This run uses the ASAP7 PDK with modified .lib files. The gates' delay, capacitance and power values were changed, so the results differ from those of the original ASAP7. The other PDK files (.lef, .gds, wire RC) are unchanged.

[config.mk]
export PLATFORM = asap7
export DESIGN_NAME = mro_alloc
export DESIGN_NICKNAME = d
export VERILOG_FILES = /design/src/rtl/mro_alloc_pkg.sv /design/src/rtl/mro_alloc_slot.sv /design/src/rtl/mro_alloc.sv
export SDC_FILE = /design/constraint.sdc
export NUM_CORES = 1
export LEC_CHECK = 0
export BUFFER_PORTS_ARGS = -buffer_cell BUFx2_ASAP7_75t_R
export CAP_MARGIN = 20
export CELL_PAD_IN_SITES_DETAIL_PLACEMENT = 1
export CELL_PAD_IN_SITES_GLOBAL_PLACEMENT = 2
export CORE_MARGIN = 1
export CORE_UTILIZATION = 35
export CORNER = WC
export CTS_CLUSTER_SIZE = 10
export DETAILED_ROUTE_END_ITERATION = 6
export PLACE_DENSITY_LB_ADDON = 0.25
export REMOVE_ABC_BUFFERS = 1
export SLEW_MARGIN = 10
export SYNTH_ARGS = -nofsm -noshare
export SYNTH_HDL_FRONTEND = slang
export SYNTH_SLANG_ARGS = --single-unit
export WC_NLDM_LIB_FILES = /design/modified/asap7sc7p5t_AO_RVT_SS_nldm_211120.lib /design/modified/asap7sc7p5t_INVBUF_RVT_SS_nldm_220122.lib /design/modified/asap7sc7p5t_OA_RVT_SS_nldm_211120.lib /design/modified/asap7sc7p5t_SIMPLE_RVT_SS_nldm_211120.lib /design/modified/asap7sc7p5t_SEQ_RVT_SS_nldm_220123.lib
[constraint.sdc]
# times in ps, capacitances in fF
create_clock -name Clk -period 830 [get_ports Clk]
set_clock_uncertainty 15 [all_clocks]
set_input_delay 124.5 -clock Clk [delete_from_list [all_inputs] [get_ports Clk]]
set_output_delay 124.5 -clock Clk [all_outputs]
set_load 2 [all_outputs]
[src/rtl/mro_alloc_pkg.sv]
// Shared constants and slot layout for the mro_alloc entry allocator.
package mro_alloc_pkg;

    localparam int MRO_ENTRIES_DEF = 4;
    localparam int MRO_DATA_W_DEF  = 32;

    typedef struct packed {
        logic                      is_rd_rsp;
        logic [MRO_DATA_W_DEF-1:0] data;
    } mro_slot_t;

endpackage

[src/rtl/mro_alloc_slot.sv]
// One allocator slot: valid, type and payload flops with set/clear/write enables.
// Payload is deliberately not reset; only valid and type are.
module mro_alloc_slot
    import mro_alloc_pkg::*;
#(
    parameter int DATA_W = MRO_DATA_W_DEF
) (
    input  logic              clk,
    input  logic              rst_n,
    input  logic              set_i,
    input  logic              clr_i,
    input  logic              is_rd_rsp_i,
    input  logic [DATA_W-1:0] data_i,
    output logic              valid_o,
    output logic              is_rd_rsp_o,
    output logic [DATA_W-1:0] data_o
);

    logic              valid_d, valid_q;
    logic              is_rd_rsp_d, is_rd_rsp_q;
    logic [DATA_W-1:0] data_d, data_q;

    // set and clr never hit the same slot in one cycle: a freed slot is not free
    always_comb begin
        valid_d     = valid_q;
        is_rd_rsp_d = is_rd_rsp_q;
        data_d      = data_q;
        if (set_i) begin
            valid_d     = 1'b1;
            is_rd_rsp_d = is_rd_rsp_i;
            data_d      = data_i;
        end else if (clr_i) begin
            valid_d     = 1'b0;
        end
    end

    always_ff @(posedge clk or negedge rst_n) begin
        if (!rst_n) begin
            valid_q     <= 1'b0;
            is_rd_rsp_q <= 1'b0;
        end else begin
            valid_q     <= valid_d;
            is_rd_rsp_q <= is_rd_rsp_d;
        end
    end

    always_ff @(posedge clk) begin
        data_q <= data_d;
    end

    assign valid_o     = valid_q;
    assign is_rd_rsp_o = is_rd_rsp_q;
    assign data_o      = data_q;

endmodule

[src/rtl/mro_alloc.sv]
// Entry allocator and payload buffer feeding the age-matrix tracker from the write side.
// Optional MRO_ALLOC_CHK_EN adds the ErrSticky tracker-consistency output.
module mro_alloc
    import mro_alloc_pkg::*;
#(
    parameter int MRO_MSB = MRO_ENTRIES_DEF - 1,
    parameter int DATA_W  = MRO_DATA_W_DEF
) (
    input  logic                        Clk,
    input  logic                        RstN,
    input  logic                        InValid,
    output logic                        InReady,
    input  logic                        InIsRdRsp,
    input  logic [DATA_W-1:0]           InData,
    output logic                        EnAlloc,
    output logic [MRO_MSB:0]            NextAlloc,
    output logic [MRO_MSB:0]            Dealloc,
    output logic [MRO_MSB:0]            Mask0,
    output logic [MRO_MSB:0]            Mask1,
    input  logic [MRO_MSB:0]            Oldest0,
    input  logic [MRO_MSB:0]            Oldest1,
    output logic                        Out0Valid,
    input  logic                        Out0Ready,
    output logic [DATA_W-1:0]           Out0Data,
    output logic                        Out1Valid,
    input  logic                        Out1Ready,
    output logic [DATA_W-1:0]           Out1Data,
    output logic [$clog2(MRO_MSB+1):0]  Count
`ifdef MRO_ALLOC_CHK_EN
   ,output logic                        ErrSticky
`endif
);

    localparam int ENTRIES = MRO_MSB + 1;
    localparam int CNT_W   = $clog2(ENTRIES) + 1;

    logic [MRO_MSB:0]  slot_valid;
    logic [MRO_MSB:0]  slot_is_rd_rsp;
    logic [DATA_W-1:0] slot_data [ENTRIES];
    logic [MRO_MSB:0]  free;
    logic [MRO_MSB:0]  first_free;
    logic [MRO_MSB:0]  alloc_onehot;
    logic              pop0, pop1;
    logic              rst_done_d, rst_done_q;
    logic [CNT_W-1:0]  count_d, count_q;

    for (genvar i = 0; i < ENTRIES; i++) begin : g_slot
        mro_alloc_slot #(
            .DATA_W (DATA_W)
        ) u_slot (
            .clk         (Clk),
            .rst_n       (RstN),
            .set_i       (alloc_onehot[i]),
            .clr_i       (Dealloc[i]),
            .is_rd_rsp_i (InIsRdRsp),
            .data_i      (InData),
            .valid_o     (slot_valid[i]),
            .is_rd_rsp_o (slot_is_rd_rsp[i]),
            .data_o      (slot_data[i])
        );
    end

    assign free = ~slot_valid;

    always_comb begin
        first_free = '0;
        for (int unsigned i = 0; i < ENTRIES; i++) begin
            if (free[i] && (first_free == '0)) begin
                first_free[i] = 1'b1;
            end
        end
    end

    // NextAlloc is held at zero until the block is out of reset
    assign NextAlloc    = rst_done_q ? first_free : '0;
    assign InReady      = rst_done_q & (|free);
    assign EnAlloc      = InValid & InReady;
    assign alloc_onehot = EnAlloc ? NextAlloc : '0;

    assign Mask0     = slot_valid & slot_is_rd_rsp;
    assign Mask1     = slot_valid & ~slot_is_rd_rsp;
    assign Out0Valid = |Mask0;
    assign Out1Valid = |Mask1;
    assign pop0      = Out0Valid & Out0Ready;
    assign pop1      = Out1Valid & Out1Ready;
    assign Dealloc   = (pop0 ? Oldest0 : '0) | (pop1 ? Oldest1 : '0);

    always_comb begin
        Out0Data = '0;
        Out1Data = '0;
        for (int unsigned i = 0; i < ENTRIES; i++) begin
            if (Oldest0[i]) Out0Data = Out0Data | slot_data[i];
            if (Oldest1[i]) Out1Data = Out1Data | slot_data[i];
        end
    end

    always_comb begin
        rst_done_d = 1'b1;
        count_d    = count_q + CNT_W'(EnAlloc) - CNT_W'(pop0) - CNT_W'(pop1);
    end

    always_ff @(posedge Clk or negedge RstN) begin
        if (!RstN) begin
            rst_done_q <= 1'b0;
            count_q    <= '0;
        end else begin
            rst_done_q <= rst_done_d;
            count_q    <= count_d;
        end
    end

    assign Count = count_q;

`ifdef MRO_ALLOC_CHK_EN
    logic err_d, err_q;
    logic chk_viol;

    always_comb begin
        chk_viol = 1'b0;
        if (Out0Valid) chk_viol = chk_viol | !$onehot(Oldest0) | (|(Oldest0 & ~Mask0));
        else           chk_viol = chk_viol | (|Oldest0);
        if (Out1Valid) chk_viol = chk_viol | !$onehot(Oldest1) | (|(Oldest1 & ~Mask1));
        else           chk_viol = chk_viol | (|Oldest1);
        err_d = err_q | chk_viol;
    end

    always_ff @(posedge Clk or negedge RstN) begin
        if (!RstN) err_q <= 1'b0;
        else       err_q <= err_d;
    end

    assign ErrSticky = err_q;
`endif

endmodule

[asap7_excerpts/config.mk]
# Excerpt of asap7/config.mk
# A value set with ?= is a default, which the design's own settings replace.
export DONT_USE_CELLS          = *x1p*_ASAP7* *xp*_ASAP7*
export DONT_USE_CELLS          += SDF* ICG*
export IO_PLACER_H             ?= M4
export IO_PLACER_V             ?= M5
export MIN_ROUTING_LAYER       ?= M2
export MIN_CLK_ROUTING_LAYER   ?= M4
export MAX_ROUTING_LAYER       ?= M7
[asap7_excerpts/tech.lef]
# Excerpt of asap7/lef/asap7_tech_1x_201209.lef
LAYER M1
  TYPE ROUTING ;
  DIRECTION VERTICAL ;
  PITCH 0.036 ;
  WIDTH 0.018 ;
END M1
LAYER M2
  TYPE ROUTING ;
  DIRECTION HORIZONTAL ;
  WIDTH 0.018 ;
  PITCH 0.045 0.036 ;
END M2
LAYER M3
  TYPE ROUTING ;
  DIRECTION VERTICAL ;
  PITCH 0.036 ;
  WIDTH 0.018 ;
END M3
LAYER M4
  TYPE ROUTING ;
  DIRECTION HORIZONTAL ;
  PITCH 0.048 ;
  WIDTH 0.024 ;
END M4
LAYER M5
  TYPE ROUTING ;
  DIRECTION VERTICAL ;
  PITCH 0.048 ;
  WIDTH 0.024 ;
END M5
LAYER M6
  TYPE ROUTING ;
  DIRECTION HORIZONTAL ;
  PITCH 0.064 ;
  WIDTH 0.032 ;
END M6
LAYER M7
  TYPE ROUTING ;
  DIRECTION VERTICAL ;
  PITCH 0.064 ;
  WIDTH 0.032 ;
  TYPE ROUTING ;
  DIRECTION VERTICAL ;
END M7
# Excerpt of asap7/lef/asap7sc7p5t_28_R_1x_220121a.lef
SITE asap7sc7p5t
  CLASS CORE ;
  SIZE 0.054 BY 0.270 ;
END asap7sc7p5t
[asap7_excerpts/setRC.tcl]
# Excerpt of asap7/setRC.tcl
# Resistance in kohm and capacitance in fF, per um of wire. Final timing uses extracted values instead.
set_layer_rc -layer M2 -resistance 4.62311E-02 -capacitance 1.84542E-01
set_layer_rc -layer M3 -resistance 3.63251E-02 -capacitance 1.53955E-01
set_layer_rc -layer M4 -resistance 2.03083E-02 -capacitance 1.89434E-01
set_layer_rc -layer M5 -resistance 1.93005E-02 -capacitance 1.71593E-01
set_layer_rc -layer M6 -resistance 1.18619E-02 -capacitance 1.76146E-01
set_layer_rc -layer M7 -resistance 1.25311E-02 -capacitance 1.47030E-01
set_wire_rc -signal -resistance 3.23151E-02 -capacitance 1.73323E-01
set_wire_rc -clock -resistance 5.13971E-02 -capacitance 1.44549E-01
[asap7_excerpts/modified/cells.lib]
/* Modified .lib (not the original ASAP7 values) */
/* Excerpt of the modified library that the flow read. It holds, for a selection of cell families,
   the type with the most total area after synthesis of run 1. Some cells of the worst setup path
   after synthesis of run 1 are included. Delay tables are given for some arcs of that path, cut to
   the rows and columns near its slews and loads. Where several tables fit an arc's edges, the
   slowest sets its delay; tables that set no delay on this path are left out. Further tables are
   examples, with their first few index points only. Units and nominal conditions, the same in each
   file, are given once. Everything else is left out. */
/* /design/modified/asap7sc7p5t_AO_RVT_SS_nldm_211120.lib (modified) */
library (asap7sc7p5t_AO_RVT_SS_nldm_211120) {
  delay_model : table_lookup;
  capacitive_load_unit (1,ff);
  leakage_power_unit : "1pW";
  time_unit : "1ps";
  voltage_unit : "1V";
  nom_voltage : 0.63;
  lu_table_template (delay_template_7x7_x1) {
    variable_1 : input_net_transition;
    variable_2 : total_output_net_capacitance;
  }
  power_lut_template (power_template_7x7_x1) {
    variable_1 : input_transition_time;
    variable_2 : total_output_net_capacitance;
  }
  cell (AO21x1_ASAP7_75t_R) {
    area : 0.08748;
    leakage_power () {
      value : 3286.87;
    }
    pin (Y) {
      direction : output;
      function : "(A1 * A2) + (B)";
      timing () {
        related_pin : "B";
        timing_sense : positive_unate;
        timing_type : combinational;
        when : "(!A1 * A2)";
        cell_fall (delay_template_7x7_x1) {
          index_1 ("5, 10, 20");
          index_2 ("0.72, 1.44");
          values ( \
            "19.4022, 22.2756", \
            "20.185, 23.0504", \
            "21.6384, 24.511" \
          );
        }
      }
      internal_power () {
        related_pin : "B";
        when : "(!A1 * !A2)";
        rise_power (power_template_7x7_x1) {
          index_1 ("5, 10, 20");
          index_2 ("0.72, 1.44");
          values ( \
            "0.0949525, 0.0980674", \
            "0.0922021, 0.0954375", \
            "0.087145, 0.0900077" \
          );
        }
      }
    }
    pin (A1) {
      direction : input;
      capacitance : 0.766614;
      rise_capacitance : 0.766614;
      fall_capacitance : 0.755519;
    }
    pin (A2) {
      direction : input;
      capacitance : 0.787095;
      rise_capacitance : 0.786741;
      fall_capacitance : 0.787095;
    }
    pin (B) {
      direction : input;
      capacitance : 0.78842;
      rise_capacitance : 0.782758;
      fall_capacitance : 0.78842;
    }
  }
}
/* /design/modified/asap7sc7p5t_INVBUF_RVT_SS_nldm_220122.lib (modified) */
library (asap7sc7p5t_INVBUF_RVT_SS_nldm_211120) {
  lu_table_template (delay_template_7x7_x1) {
    variable_1 : input_net_transition;
    variable_2 : total_output_net_capacitance;
  }
  cell (BUFx2_ASAP7_75t_R) {
    area : 0.0729;
    leakage_power () {
      value : 4450.72;
    }
    pin (Y) {
      direction : output;
      function : "A";
      timing () {
        related_pin : "A";
        timing_sense : positive_unate;
        timing_type : combinational;
        cell_rise (delay_template_7x7_x1) {
          index_1 ("5, 10");
          index_2 ("1.44, 2.88, 5.76");
          values ( \
            "15.6205, 19.0111, 25.1939", \
            "16.8347, 20.2404, 26.3596" \
          );
        }
      }
    }
    pin (A) {
      direction : input;
      capacitance : 0.552085;
      rise_capacitance : 0.552085;
      fall_capacitance : 0.551949;
    }
  }
  cell (INVx1_ASAP7_75t_R) {
    area : 0.04374;
    leakage_power () {
      value : 1386.03;
    }
    pin (Y) {
      direction : output;
      function : "!A";
      timing () {
        related_pin : "A";
        timing_sense : negative_unate;
        timing_type : combinational;
        cell_rise (delay_template_7x7_x1) {
          index_1 ("40, 80, 160");
          index_2 ("2.88, 5.76, 11.52");
          values ( \
            "32.4771, 48.7052, 80.9752", \
            "43.9331, 62.0739, 94.4442", \
            "59.2368, 84.6743, 121.304" \
          );
        }
      }
    }
    pin (A) {
      direction : input;
      capacitance : 0.844998;
      rise_capacitance : 0.844998;
      fall_capacitance : 0.844044;
    }
  }
}
/* /design/modified/asap7sc7p5t_OA_RVT_SS_nldm_211120.lib (modified) */
library (asap7sc7p5t_OA_RVT_SS_nldm_211120) {
  lu_table_template (delay_template_7x7_x1) {
    variable_1 : input_net_transition;
    variable_2 : total_output_net_capacitance;
  }
  cell (OA21x2_ASAP7_75t_R) {
    area : 0.10206;
    leakage_power () {
      value : 4092.92;
    }
    pin (Y) {
      direction : output;
      function : "(A1 * B) + (A2 * B)";
      timing () {
        related_pin : "A1";
        timing_sense : positive_unate;
        timing_type : combinational;
        cell_rise (delay_template_7x7_x1) {
          index_1 ("5, 10, 20");
          index_2 ("1.44, 2.88");
          values ( \
            "27.7815, 33.1195", \
            "29.1901, 34.5355", \
            "32.3662, 37.6861" \
          );
        }
      }
    }
    pin (A1) {
      direction : input;
      capacitance : 0.672037;
      rise_capacitance : 0.665914;
      fall_capacitance : 0.672037;
    }
    pin (A2) {
      direction : input;
      capacitance : 0.71123;
      rise_capacitance : 0.71123;
      fall_capacitance : 0.71021;
    }
    pin (B) {
      direction : input;
      capacitance : 0.696406;
      rise_capacitance : 0.696406;
      fall_capacitance : 0.688467;
    }
  }
}
/* /design/modified/asap7sc7p5t_SIMPLE_RVT_SS_nldm_211120.lib (modified) */
library (asap7sc7p5t_SIMPLE_RVT_SS_nldm_211120) {
  lu_table_template (delay_template_7x7_x1) {
    variable_1 : input_net_transition;
    variable_2 : total_output_net_capacitance;
  }
  power_lut_template (power_template_7x7_x1) {
    variable_1 : input_transition_time;
    variable_2 : total_output_net_capacitance;
  }
  cell (AND2x2_ASAP7_75t_R) {
    area : 0.08748;
    leakage_power () {
      value : 5013.78;
    }
    pin (Y) {
      direction : output;
      function : "(A * B)";
      timing () {
        related_pin : "B";
        timing_sense : positive_unate;
        timing_type : combinational;
        cell_rise (delay_template_7x7_x1) {
          index_1 ("40, 80");
          index_2 ("1.44, 2.88");
          values ( \
            "32.4982, 37.1823", \
            "40.1459, 44.9682" \
          );
        }
      }
      internal_power () {
        related_pin : "B";
        rise_power (power_template_7x7_x1) {
          index_1 ("5, 10, 20");
          index_2 ("1.44, 2.88");
          values ( \
            "0.202718, 0.211551", \
            "0.200239, 0.208487", \
            "0.195055, 0.202693" \
          );
        }
      }
    }
    pin (A) {
      direction : input;
      capacitance : 0.680194;
      rise_capacitance : 0.680194;
      fall_capacitance : 0.664474;
    }
    pin (B) {
      direction : input;
      capacitance : 0.74539;
      rise_capacitance : 0.74463;
      fall_capacitance : 0.74539;
    }
  }
  cell (FAx1_ASAP7_75t_R) {
    area : 0.20412;
    leakage_power () {
      value : 4109.92;
    }
    pin (CON) {
      direction : output;
      function : "(!A * !B) + (!A * !CI) + (!B * !CI)";
    }
    pin (SN) {
      direction : output;
      function : "(A * B * !CI) + (A * !B * CI) + (!A * B * CI) + (!A * !B * !CI)";
      timing () {
        related_pin : "B";
        timing_sense : non_unate;
        timing_type : combinational;
        cell_fall (delay_template_7x7_x1) {
          index_1 ("20, 40");
          index_2 ("2.88, 5.76");
          values ( \
            "103.384, 173.547", \
            "107.702, 178.036" \
          );
        }
      }
    }
    pin (A) {
      direction : input;
      capacitance : 2.3708;
      rise_capacitance : 2.3708;
      fall_capacitance : 2.36615;
    }
    pin (B) {
      direction : input;
      capacitance : 2.59408;
      rise_capacitance : 2.59264;
      fall_capacitance : 2.59408;
    }
    pin (CI) {
      direction : input;
      capacitance : 1.9685;
      rise_capacitance : 1.96201;
      fall_capacitance : 1.9685;
    }
  }
  cell (NAND2x1_ASAP7_75t_R) {
    area : 0.08748;
    leakage_power () {
      value : 1274.88;
    }
    pin (Y) {
      direction : output;
      function : "(!A) + (!B)";
      timing () {
        related_pin : "A";
        timing_sense : negative_unate;
        timing_type : combinational;
        cell_rise (delay_template_7x7_x1) {
          index_1 ("20, 40, 80");
          index_2 ("1.44, 2.88");
          values ( \
            "21.1015, 29.0068", \
            "27.336, 35.3786", \
            "36.9767, 47.3116" \
          );
        }
      }
    }
    pin (A) {
      direction : input;
      capacitance : 1.07288;
      rise_capacitance : 1.07288;
      fall_capacitance : 1.03521;
    }
    pin (B) {
      direction : input;
      capacitance : 1.07236;
      rise_capacitance : 1.07225;
      fall_capacitance : 1.07236;
    }
  }
  cell (NOR2x1_ASAP7_75t_R) {
    area : 0.08748;
    leakage_power () {
      value : 2258.73;
    }
    pin (Y) {
      direction : output;
      function : "(!A * !B)";
      timing () {
        related_pin : "A";
        timing_sense : negative_unate;
        timing_type : combinational;
        cell_rise (delay_template_7x7_x1) {
          index_1 ("5, 10, 20");
          index_2 ("0.72, 1.44");
          values ( \
            "14.0841, 18.7807", \
            "15.7326, 20.464", \
            "18.5862, 23.353" \
          );
        }
      }
    }
    pin (A) {
      direction : input;
      capacitance : 1.30688;
      rise_capacitance : 1.2692;
      fall_capacitance : 1.30688;
    }
    pin (B) {
      direction : input;
      capacitance : 1.32836;
      rise_capacitance : 1.32836;
      fall_capacitance : 1.32596;
    }
  }
  cell (OR4x1_ASAP7_75t_R) {
    area : 0.10206;
    leakage_power () {
      value : 1848.98;
    }
    pin (Y) {
      direction : output;
      function : "(A) + (B) + (C) + (D)";
      timing () {
        related_pin : "A";
        timing_sense : positive_unate;
        timing_type : combinational;
        cell_rise (delay_template_7x7_x1) {
          index_1 ("5, 10");
          index_2 ("0.72, 1.44");
          values ( \
            "13.5332, 16.959", \
            "14.8488, 18.2752" \
          );
        }
      }
    }
    pin (A) {
      direction : input;
      capacitance : 0.626006;
      rise_capacitance : 0.626006;
      fall_capacitance : 0.622822;
    }
    pin (B) {
      direction : input;
      capacitance : 0.576164;
      rise_capacitance : 0.568934;
      fall_capacitance : 0.576164;
    }
    pin (C) {
      direction : input;
      capacitance : 0.571614;
      rise_capacitance : 0.56268;
      fall_capacitance : 0.571614;
    }
    pin (D) {
      direction : input;
      capacitance : 0.593189;
      rise_capacitance : 0.582279;
      fall_capacitance : 0.593189;
    }
  }
  cell (TIEHIx1_ASAP7_75t_R) {
    area : 0.04374;
    leakage_power () {
      value : 1.99748;
    }
    pin (H) {
      direction : output;
      function : "1";
    }
  }
  cell (XNOR2x2_ASAP7_75t_R) {
    area : 0.16038;
    leakage_power () {
      value : 5215.14;
    }
    pin (Y) {
      direction : output;
      function : "(A * B) + (!A * !B)";
      timing () {
        related_pin : "B";
        timing_sense : negative_unate;
        timing_type : combinational;
        when : "!A";
        cell_rise (delay_template_7x7_x1) {
          index_1 ("10, 20");
          index_2 ("1.44, 2.88, 5.76");
          values ( \
            "43.3803, 48.5654, 58.0919", \
            "46.3131, 51.4902, 61.0393" \
          );
        }
      }
    }
    pin (A) {
      direction : input;
      capacitance : 0.920235;
      rise_capacitance : 0.919405;
      fall_capacitance : 0.920235;
    }
    pin (B) {
      direction : input;
      capacitance : 0.875967;
      rise_capacitance : 0.875967;
      fall_capacitance : 0.789121;
    }
  }
}
/* /design/modified/asap7sc7p5t_SEQ_RVT_SS_nldm_220123.lib (modified) */
library (asap7sc7p5t_SEQ_RVT_SS_nldm_220123) {
  lu_table_template (delay_template_7x7) {
    variable_1 : input_net_transition;
    variable_2 : total_output_net_capacitance;
  }
  power_lut_template (passive_power_template_7x1) {
    variable_1 : input_transition_time;
  }
  cell (DFFASRHQNx1_ASAP7_75t_R) {
    area : 0.37908;
    pin (QN) {
      direction : output;
      function : "IQN";
      timing () {
        related_pin : "CLK";
        timing_sense : non_unate;
        timing_type : rising_edge;
        cell_fall (delay_template_7x7) {
          index_1 ("5, 10");
          index_2 ("5.76, 11.52");
          values ( \
            "118.222, 149.255", \
            "119.972, 151.039" \
          );
        }
      }
    }
    pin (CLK) {
      direction : input;
      capacitance : 0.438322;
      rise_capacitance : 0.438322;
      fall_capacitance : 0.43773;
    }
    pin (D) {
      direction : input;
      capacitance : 0.533089;
      rise_capacitance : 0.533089;
      fall_capacitance : 0.52691;
    }
    pin (RESETN) {
      direction : input;
      capacitance : 0.711065;
      rise_capacitance : 0.711065;
      fall_capacitance : 0.708077;
    }
    pin (SETN) {
      direction : input;
      capacitance : 1.03667;
      rise_capacitance : 1.03667;
      fall_capacitance : 1.03616;
    }
    ff (IQN,IQNN) {
      clear : "!SETN";
      clocked_on : "CLK";
      next_state : "!D";
      preset : "!RESETN";
    }
  }
  cell (DFFHQNx1_ASAP7_75t_R) {
    area : 0.2916;
    leakage_power () {
      value : 4785.32;
    }
    pin (QN) {
      direction : output;
      function : "IQN";
    }
    pin (CLK) {
      direction : input;
      capacitance : 0.451104;
      rise_capacitance : 0.451033;
      fall_capacitance : 0.451104;
      internal_power () {
        when : "(!D * !QN)";
        fall_power (passive_power_template_7x1) {
          index_1 ("5, 10, 20");
          values ( \
            "0.537049, 0.534547, 0.529671" \
          );
        }
      }
    }
    pin (D) {
      direction : input;
      capacitance : 0.529973;
      rise_capacitance : 0.529973;
      fall_capacitance : 0.523844;
    }
    ff (IQN,IQNN) {
      clocked_on : "CLK";
      next_state : "!D";
    }
  }
}
Results with the modified .lib:
=== The excerpt's cells in the synthesized netlist of run 1 ===
{| class="wikitable"
|+ Instances and area
! library cell !! number !! area (sq um)
|-
| DFFHQNx1 || 128 || 37.325
|-
| AO21x1 || 134 || 11.722
|-
| AND2x2 || 69 || 6.036
|-
| NOR2x1 || 69 || 6.036
|-
| INVx1 || 135 || 5.905
|-
| DFFASRHQNx1 || 12 || 4.549
|-
| BUFx2 || 44 || 3.208
|-
| NAND2x1 || 14 || 1.225
|-
| XNOR2x2 || 4 || 0.642
|-
| OA21x2 || 4 || 0.408
|-
| OR4x1 || 3 || 0.306
|-
| FAx1 || 1 || 0.204
|-
| TIEHIx1 || 1 || 0.044
|-
| other types (21) || 172 || 22.759
|-
| total || 790 || 100.369
|}

=== Worst setup path after synthesis of run 1, arc by arc ===
Ideal clock, no wire load.

* Path kind: register -> register
* Clock arrival at the launching flip-flop: 0.0 ps

{| class="wikitable"
|+ Arc by arc
! library cell !! arc !! edge in and out !! input transition (ps) !! fanout !! load capacitance (fF) !! arc delay (ps) !! arrival at the output (ps)
|-
| DFFASRHQNx1 || CLK->QN || rise->fall || 0.0 || 5 || 6.25 || 119.1 || 119.1
|-
| INVx1 || A->Y || fall->rise || 86.9 || 4 || 3.35 || 48.3 || 167.4
|-
| AOI22x1 || B1->Y || rise->fall || 59.7 || 5 || 4.06 || 25.7 || 193.1
|-
| NAND2x1 || A->Y || fall->rise || 41.9 || 2 || 2.74 || 35.2 || 228.3
|-
| AND2x2 || B->Y || rise->rise || 45.1 || 1 || 2.59 || 37.2 || 265.5
|-
| FAx1 || B->SN || rise->fall || 22.4 || 4 || 3.61 || 121.8 || 387.3
|-
| AND4x1 || B->Y || fall->fall || 94.3 || 1 || 0.79 || 36.6 || 423.9
|-
| AO21x1 || B->Y || fall->fall || 13.2 || 1 || 0.79 || 20.9 || 444.8
|-
| XNOR2x2 || B->Y || fall->rise || 10.4 || 1 || 0.53 || 40.2 || 485.0
|}

* Arrival: 485.0 ps
* Data required time: 782.5 ps
* Path slack: 297.5 ps

Results with the modified .lib:
==> results of run 1 <==
## kinds of logic after synthesis
logic type | after synthesis | synth area share
simple gates | 170 | 0.153
buf+inv | 199 | 0.110
compound gates | 275 | 0.311
flops | 140 | 0.417
fa+ha+maj | 1 | 0.00203
other cells | 1 | 0.000436
xor+xnor | 4 | 0.00639
## final cells by class
class / count / area (sq um)
well taps: 124 / 3.62
tie cells: 13 / 0.569
fillers: 1779 / 167
multi-input cells: 450 / 47.4
inverters: 138 / 6.09
clock inverters: 6 / 0.437
clock buffers: 26 / 5.37
flip-flops and latches: 140 / 41.9
repair buffers: 138 / 10.1
## power by group through the flow
stage | Sequential [W] | Combinational [W] | Clock (W)
final | 0.000391 | 0.000422 | 0.000200
after global routing | 0.000396 | 0.000444 | 0.000207
after CTS | 0.000392 | 0.000426 | 0.000202
after detailed placement | 0.000396 | 0.000424 | 0
after global placement | 0.000396 | 0.000423 | 0
after floorplan | 0.000392 | 0.000327 | 0
## layout by cell type, fill, tap and decap left out, drive strengths merged
cell / n
AND4: 4
TIEHI: 13
AO22: 64
AND5: 1
OA21: 4
OR3: 2
DFFASRHQN: 12
OAI22: 1
DFFHQN: 128
AOI21: 1
INV: 144
AND3: 3
BUF: 164
NOR2: 72
XNOR2: 4
OA31: 1
NAND2: 14
AO31: 1
AO32: 3
OR4: 3
AOI22: 2
FA: 1
AO21: 134
AO221: 64
AND2: 69
OR2: 2
## registers in the layout (all words and copies together), names as in the netlist
register,flops
rst_done_q,1
g_slot.u_slot.is_rd_rsp_o,4
Count,3
g_slot.u_slot.valid_o,4
g_slot.u_slot.data_o,128
## critical path, cell delays in order, from the launching register on
cell         delay, ps
DFFASRHQNx1        136
INVx1               63
AOI22x1             29
NAND2x1             30
AND2x2              35
FAx1               129
AND4x1              43
AO21x1              21
XNOR2x2             41
## metrics by stage
stage | instances | util | total power (W)
4_1_cts | 1035 | 0.408 | 0.00102
2_1_floorplan | 741 | - | 0.000719
5_1_grt | 1035 | 0.408 | 0.00105
3_3_place_gp | 1003 | 0.388 | 0.000819
6_report | 1035 | 0.408 | 0.00101
3_5_place_dp | 1003 | 0.388 | 0.000820
## worst paths after layout
path	slack (ps)	depth (start not counted)	endpoint
min in group Clk	50	2	g_slot[2].u_slot.is_rd_rsp_o$_DFFE_PN0P_
min reg2reg	71	2	g_slot[1].u_slot.data_o[17]$_DFFE_PP_
max in group asynchronous	748	1	rst_done_q$_DFF_PN0_
max reg2reg	252	8	Count[2]$_DFF_PN0_
min	27	1	g_slot[3].u_slot.valid_o$_DFFE_PN0P_
max	252	8	Count[2]$_DFF_PN0_
## layer usage
| layer | track usage | wire length (um) |
|---|---|---|
| M2 | 0.216 | 1150 |
| M3 | 0.171 | 1210 |
| M4 | 0.0229 | 160 |
| M5 | 0.0226 | 71 |
| M6 | 0 | 0 |
| M7 | 0 | 0 |
==> out/qor.yml, run 1 <==
run_status:
  status: "complete, no violations"
finish:
  area_delta_synth_final_pct: 15.1
  design_area_sq_um: 116
  diodes: 0
  nets: 945
  layout-drive-gt1-share: 0.284
sta:
  max_freq_ghz: 1.73
  relSlewSlack: 0.213
  hold-worst-slack_ps: 27.5
  finalCriticalPeriod_ps: 578
  setup_viol: 0
  setup_ws_ps: 252
  hold_violations: 0
  slew_violations: 0
  tightest_slew_ps: 252
  fin_crit_sh: 0.697
  rsz0062_at_grt: "false"
  fin_setup_tns_ps: 0
cts:
  cts_resized: 0
  cts_tree: "built"
  postCtsSetupBuffers: 0
  clk_latency_ps: 78
  root_buffer: "BUFx4"
  clkTransAtPathRegs_ps: 15
  holdBufCountCts: 0
  clockBufferDepth: 2
  clock-sinks: 140
  cts.htree.levels: 4
  cts_buffers: 17
yosys:
  async_flop_share: 0.0857
  netlist_instances: 790
  yosysSeqAreaShare: 0.417
  netlist_area_sq_um: 100
  ys_types: 34
  synth_area_leaders: "DFFHQNx1 37%, AO21x1 12%, AO221x1 9.3%"
  synth-seq-cells: 140
  yosysMostFrequentCell: "INVx1"
  syn_avg_cell_area_sq_um: 0.127
  synthFlopType: "DFFHQNx1"
  yosys_warnings: 1
  synth_top_area_share: 0.372
  synth_top_area_cell: "DFFHQNx1"
  synthTopCellsByCount: "135 x INVx1, 134 x AO21x1, 128 x DFFHQNx1"
placement:
  dpl_cell_area_sq_um: 110
  gp_congestion: 0.513
  dp_hpwl_mm: 1.57
  portBuffers: 132
  dpl_worst_slack_ps: 257
setup_path:
  cp.required_ps: 859
  critPathKind: "reg2reg"
  critPathArrivalTime_ps: 608
  critPathMaxFanout: 6
  endpoint_kind: "flop"
  critPathLaunchType: "flop"
  r2r-start: "g_slot[1].u_slot.valid_o$_DFFE_PN0P_"
  worstSetupStartpoint: "g_slot[1].u_slot.valid_o$_DFFE_PN0P_"
global_route:
  gr-total-overflow: 0
  grt_max_degree: 66
  grt_pass1_wl_mm: 3.94
  grt.total_usage: 0.0887
  grt_pass1_vias: 7144
pwr:
  switchingPower_w: 0.000314
  p_leak_nw: 2440
  clkPwrFrac: 0.197
  pwr-share-comb: 0.417
  seq_power_share: 0.386
  internal_power_w: 0.000697
  ir_drop_v: 0.00183
  power_density_nw_per_um2: 8770
  swShare: 0.310
drt:
  vias_per_cell: 7.32
  vias: 7579
  dr.pass1.iters: 4
  drc: 0
  postRouteAntennaNets: 0
  wirelength_mm: 2.60
  first_iter_violations: 219
  wire_per_inst_um: 2.51
floorplanning:
  start_util: 0.355
  rows: 62
  die_w_um: 18.9
  io_pins: 133
  fp.dieH_um: 18.9
  die-area_sq_um: 358
  coreArea_sq_um: 283
worst_hold_path:
  min_path_type: "in2async"
flow_run:
  max_cap_violations: 0
(Power assumes the default switching activity.)
==> run 2: changes to the inputs <==
==> constraint.sdc (replaced) <==
# times in ps, capacitances in fF
create_clock -name Clk -period 555 [get_ports Clk]
set_clock_uncertainty 15 [all_clocks]
set_input_delay 83.25 -clock Clk [delete_from_list [all_inputs] [get_ports Clk]]
set_output_delay 83.25 -clock Clk [all_outputs]
set_load 2 [all_outputs]
Results with the modified .lib:
==> out/qor.yml, run 2 (synthesized netlist as in run 1, its figures left out) <==
cts:
  root_buffer: "BUFx4"
  cts.htree.levels: 4  # unchanged
  cts_tree: "built"
  cts_buffers: 17  # unchanged
  clock-sinks: 140  # unchanged
  clk_latency_ps: 78  # about the same
  clockBufferDepth: 2  # unchanged
  clkTransAtPathRegs_ps: 16  # about the same
global_route:
  grt_max_degree: 67  # +1.5%
  gr-total-overflow: 0  # unchanged
  top_usage_layer: "M2"
  grt_util_m2: 0.208  # -0.00814
  grt.total_usage: 0.0893  # +0.000666
  use_m3: 0.174  # +0.00359
  grt_pass1_wl_mm: 3.94  # about the same
  grt_pass1_vias: 7214  # +0.98%
  grtUsagem4: 0.0251  # +0.00217
finish:
  fin_cells: 1048  # +1.3%
  largest_reg_flops: 128  # unchanged
  layout_common_cells: "148 x BUFx2, 135 x INVx1, 134 x AO21x1"
  area_delta_synth_final_pct: 16.2
  nFillCells: 1785  # +0.34%
  diodes: 0  # unchanged
  multi_input_area_sq_um: 47.4  # unchanged
  nets: 958  # +1.4%
  layout-drive-gt1-share: 0.294  # +0.0101
  regArea_sq_um: 41.9  # unchanged
  layout_commonest_cell: "BUFx2"
sta:
  setup_ws_ps: 24.4  # -227 ps
  relSlewSlack: 0.405  # +0.191
  fin_crit_sh: 0.956  # +0.259
  hold_violations: 0  # unchanged
  setup_viol: 0  # unchanged
  slew_violations: 0  # unchanged
  finalCriticalPeriod_ps: 531  # -47.7 ps
  rsz0062_at_grt: "false"
  tightest_slew_ps: 190  # -61.3 ps
  max_freq_ghz: 1.88  # +9.0%
pwr:
  pwr-share-comb: 0.424  # +0.007
  clkPwrFrac: 0.199  # +0.002
  seq_power_share: 0.376  # -0.010
  p_leak_nw: 2490  # +2.2%
  total_power_w: 0.00153  # +51%
  ir_drop_v: 0.00268  # +47%
  swShare: 0.310  # -0.000482
  internal_power_w: 0.00105  # +51%
  switchingPower_w: 0.000473  # +51%
  power_density_nw_per_um2: 13100  # +49%
floorplanning:
  start_util: 0.355  # unchanged
  rows: 62  # unchanged
  die-area_sq_um: 358  # unchanged
  io_pins: 133  # unchanged
  fp.dieH_um: 18.9  # unchanged
  die_w_um: 18.9  # unchanged
  coreArea_sq_um: 283  # unchanged
run_status:
  status: "complete, no violations"
flow_run:
  max_cap_violations: 0  # unchanged
drt:
  vias: 7610  # +0.41%
  wirelength_mm: 2.64  # +1.7%
  dr.pass1.iters: 4  # unchanged
  drc: 0  # unchanged
  postRouteAntennaNets: 0  # unchanged
  first_iter_violations: 139  # -37%
  wire_per_inst_um: 2.52  # +0.39%
  vias_per_cell: 7.26  # -0.84%
setup_path:
  timing.critical_path.slowest_stage_cell: "FAx1"
  reg2reg_depth: 7  # -1
  critPathArrivalTime_ps: 561  # -47 ps
  critPathLaunchType: "flop"
  critPathKind: "reg2reg"
  crit_buf_inv: 1  # unchanged
  crit_chain: "BUFx2 > NOR2x2 > OA31x2 > FAx1 > AND4x1 > AO21x1 > XNOR2x2"
  critPathMaxFanout: 5  # -1
  slowest_delay_ps: 138  # +2 ps
  path_delay_family: "adder cells"
  endpoint_kind: "flop"
  cp.depth: 7  # -1
  cp.required_ps: 585  # -274 ps
placement:
  dp_hpwl_mm: 1.57  # about the same
  portBuffers: 132  # unchanged
  dpl_worst_slack_ps: 26.4  # -231 ps
  gp_congestion: 0.520  # +1.2%
  dp_cells: 1014  # +1.1%
worst_hold_path:
  min_path_type: "in2reg"
  min_path_cells: 2
==> run 2: cell types whose count changed in the layout (fill, tap and decap cells not counted), sizes merged <==
cell / change
INV: -1
BUF: +14
==> run 2: cell type report <==
class	instances	area share
Sequential cell	140	0.359
Inverter	138	0.0522
Clock buffer	27	0.0475
Tie cell	13	0.00487
Multi-Input combinational cell	450	0.407
Tap cell	124	0.0310
Clock inverter	5	0.00337
Timing Repair Buffer	151	0.0956
==> run 2: metrics by stage <==
| stage | utilization | area [sq um] | hold WS, ps | TNS (ps) |
|---|---|---|---|---|
| detailed placement | 0.391 | 111 | 68.7 | 0 |
| global placement | 0.391 | 111 | 68.6 | 0 |
| global route | 0.412 | 117 | 2.73 | 0 |
| finish | 0.412 | 117 | 8.16 | 0 |
| floorplan | - | 96.0 | 41.4 | -12009 |
| CTS | 0.412 | 117 | 5.75 | 0 |
==> run 2: repair_timing <==
item | in CTS | in global routing
setup buffers | 0 | 0
hold buffers | 2 | 0
gates resized for setup | 0 | 0
endpoints found under the hold margin | 12 | 0
==> run 2: routing by layer <==
metal / share of wire / up-vias / routed length, um
M1: - / 2908 / -
M2: 0.44 / 4201 / 1160
M3: 0.46 / 405 / 1210
M4: 0.068 / 96 / 179
M5: 0.034 / 0 / 91
M6: 0 / 0 / 0
M7: 0 / - / 0
==> run 2: worst paths after layout <==
check / from / end / slack, ps
setup / recovery: g_slot[1].u_slot.valid_o$_DFFE_PN0P_ / Count[2]$_DFF_PN0_ / 24
hold / removal: InIsRdRsp / g_slot[2].u_slot.is_rd_rsp_o$_DFFE_PN0P_ / 8
setup reg to reg: g_slot[1].u_slot.valid_o$_DFFE_PN0P_ / Count[2]$_DFF_PN0_ / 24
hold reg to reg: g_slot[1].u_slot.data_o[2]$_DFFE_PP_ / g_slot[1].u_slot.data_o[2]$_DFFE_PP_ / 72
max in group asynchronous: RstN / g_slot[3].u_slot.valid_o$_DFFE_PN0P_ / 486
min in group asynchronous: RstN / g_slot[2].u_slot.is_rd_rsp_o$_DFFE_PN0P_ / 14
==> run 2: power groups by stage <==
stage / Sequential [W] / Combinational, W / Clock (W)
2_1_floorplan: 0.000585 / 0.000489 / 0
3_3_place_gp: 0.000581 / 0.000649 / 0
3_5_place_dp: 0.000582 / 0.000650 / 0
4_1_cts: 0.000576 / 0.000653 / 0.000308
5_1_grt: 0.000581 / 0.000678 / 0.000316
6_report: 0.000575 / 0.000648 / 0.000304
==> run 3: changes to the inputs <==
--- a/config.mk
+++ b/config.mk
@@ -9,6 +9,7 @@
 export CAP_MARGIN = 20
 export CELL_PAD_IN_SITES_DETAIL_PLACEMENT = 1
 export CELL_PAD_IN_SITES_GLOBAL_PLACEMENT = 2
+export CORE_ASPECT_RATIO = 1.2
 export CORE_MARGIN = 1
 export CORE_UTILIZATION = 35
 export CORNER = WC
Results with the modified .lib:
==> out/qor.yml, run 3 (synthesized netlist as in run 1, its figures left out) <==
placement:
  dp_hpwl_mm: 1.61  # +2.8%
  gp_congestion: 0.534  # +2.7%
  dpl_worst_slack_ps: 23.9  # -2.47 ps
  portBuffers: 132  # unchanged
  dpl_cell_area_sq_um: 111  # +0.33%
setup_path:
  crit_buf_inv: 1  # unchanged
  critPathLaunchType: "flop"
  path_delay_family: "adder cells"
  timing.critical_path.slowest_stage_cell: "FAx1"
  rrSetupSlack_ps: 22  # -2 ps
  critPathKind: "reg2reg"
  critPathMaxFanout: 5  # unchanged
  crit_chain: "BUFx2 > NOR2x2 > OA31x2 > FAx1 > AND4x1 > AO21x1 > XNOR2x2"
  worst_r2r_endpoint: "Count[2]$_DFF_PN0_"
  r2r-start: "g_slot[1].u_slot.valid_o$_DFFE_PN0P_"
  endpoint_kind: "flop"
  critPathArrivalTime_ps: 563  # +2 ps
  cp.required_ps: 585  # about the same
  reg2reg_depth: 7  # unchanged
  slowest_delay_ps: 138  # about the same
worst_hold_path:
  min_path_type: "in2reg"
  hold_end: "g_slot[0].u_slot.is_rd_rsp_o$_DFFE_PN0P_"
  min_path_cells: 2  # unchanged
  hp-start: "InIsRdRsp"
finish:
  nFillCells: 1814  # +1.6%
  largest_reg_flops: 128  # unchanged
  nets: 958  # unchanged
  layout-drive-gt1-share: 0.294  # -0.000764
  diodes: 0  # unchanged
  area_delta_synth_final_pct: 16.1  # about the same
  multi_input_area_sq_um: 47.4  # unchanged
  layout_commonest_cell: "BUFx2"
  regArea_sq_um: 41.9  # unchanged
  design_area_sq_um: 117  # about the same
  layout_common_cells: "148 x BUFx2, 135 x INVx1, 134 x AO21x1"
  final_util: 0.412  # about the same
sta:
  relSlewSlack: 0.330  # -0.0747
  setup_ws_ps: 22.3  # -2.10 ps
  hold_violations: 0  # unchanged
  max_freq_ghz: 1.88  # -0.39%
  hold-worst-slack_ps: 9.04  # +0.876 ps
  tightest_slew_ps: 214  # +23.9 ps
  finalCriticalPeriod_ps: 533  # +2.10 ps
  slew_violations: 0  # unchanged
  rsz0062_at_grt: "false"
  setup_viol: 0  # unchanged
  fin_crit_sh: 0.960  # +0.00379
cts:
  root_buffer: "BUFx4"
  clk_latency_ps: 77  # about the same
  cts_buffers: 17  # unchanged
  clock-sinks: 140  # unchanged
  clockBufferDepth: 2  # unchanged
  clkTransAtPathRegs_ps: 14  # -2 ps
  cts_tree: "built"
  holdBufCountCts: 2  # unchanged
  postCtsSetupBuffers: 0  # unchanged
  cts_resized: 0  # unchanged
  cts.htree.levels: 4  # unchanged
run_status:
  status: "complete, no violations"
global_route:
  grt.total_usage: 0.0886  # -0.000694
  gr-total-overflow: 0  # unchanged
  grt_pass1_wl_mm: 3.93  # -0.28%
  grt_max_degree: 45  # -33%
  grt_pass1_vias: 7062  # -2.1%
floorplanning:
  fp.dieH_um: 20.6  # +8.5%
  io_pins: 133  # unchanged
  die_w_um: 17.5  # -7.8%
  coreArea_sq_um: 283  # -0.13%
  die-area_sq_um: 359  # about the same
  start_util: 0.355  # +0.000476
  rows: 68  # +9.7%
flow_run:
  max_cap_violations: 0  # unchanged
drt:
  postRouteAntennaNets: 0  # unchanged
  vias_per_cell: 7.09  # -2.3%
  vias: 7511  # -1.3%
  dr.pass1.iters: 3  # -1
  wire_per_inst_um: 2.48  # -1.6%
  drc: 0  # unchanged
  wirelength_mm: 2.63  # -0.61%
  first_iter_violations: 153  # +10%
pwr:
  power_density_nw_per_um2: 12900  # -1.4%
  ir_drop_v: 0.00332  # +24%
  p_leak_nw: 2470  # -0.87%
run 3: worst max-delay path by stage:
stage,slack [ps],end,from,cells past startpoint
2_1_floorplan,-209,g_slot[2].u_slot.is_rd_rsp_o$_DFFE_PN0P_,g_slot[0].u_slot.valid_o$_DFFE_PN0P_,4
3_3_place_gp,27,Count[2]$_DFF_PN0_,g_slot[2].u_slot.valid_o$_DFFE_PN0P_,7
3_5_place_dp,24,Count[2]$_DFF_PN0_,g_slot[2].u_slot.valid_o$_DFFE_PN0P_,7
4_1_cts,24,Count[2]$_DFF_PN0_,g_slot[2].u_slot.valid_o$_DFFE_PN0P_,7
5_1_grt,9,Count[2]$_DFF_PN0_,g_slot[1].u_slot.valid_o$_DFFE_PN0P_,7
6_report,22,Count[2]$_DFF_PN0_,g_slot[1].u_slot.valid_o$_DFFE_PN0P_,7
run 3: layout make-up:
cell class | instances | area share
Multi-Input combinational cell | 450 | 0.407
Sequential cell | 140 | 0.359
Timing Repair Buffer | 151 | 0.0958
Inverter | 138 | 0.0523
Clock buffer | 26 | 0.0442
Tap cell | 136 | 0.0340
Tie cell | 13 | 0.00488
Clock inverter | 5 | 0.00263
run 3: report_power, final:
part	switching, W	total [W]	internal, W
Clock	0.0000965	0.000282	0.000185
Combinational	0.000296	0.000647	0.000349
Sequential	0.0000742	0.000576	0.000501
run 3: per-layer routing:
layer	GRT usage	routed length [um]	up-vias	part of all wire
M1	-	-	2907	-
M2	0.191	1050	4150	0.40
M3	0.188	1320	369	0.50
M4	0.0247	178	85	0.068
M5	0.0256	81	0	0.031
M6	0	0	0	0
M7	0	0	-	0
run 3: per-stage QoR:
step                setup TNS [ps]  power, W  instances
detailed placement               0   0.00123       1026
finish                           0   0.00150       1059
CTS                              0   0.00151       1059
floorplan                   -12009   0.00107        741
global route                     0   0.00155       1059
global placement                 0   0.00123       1026
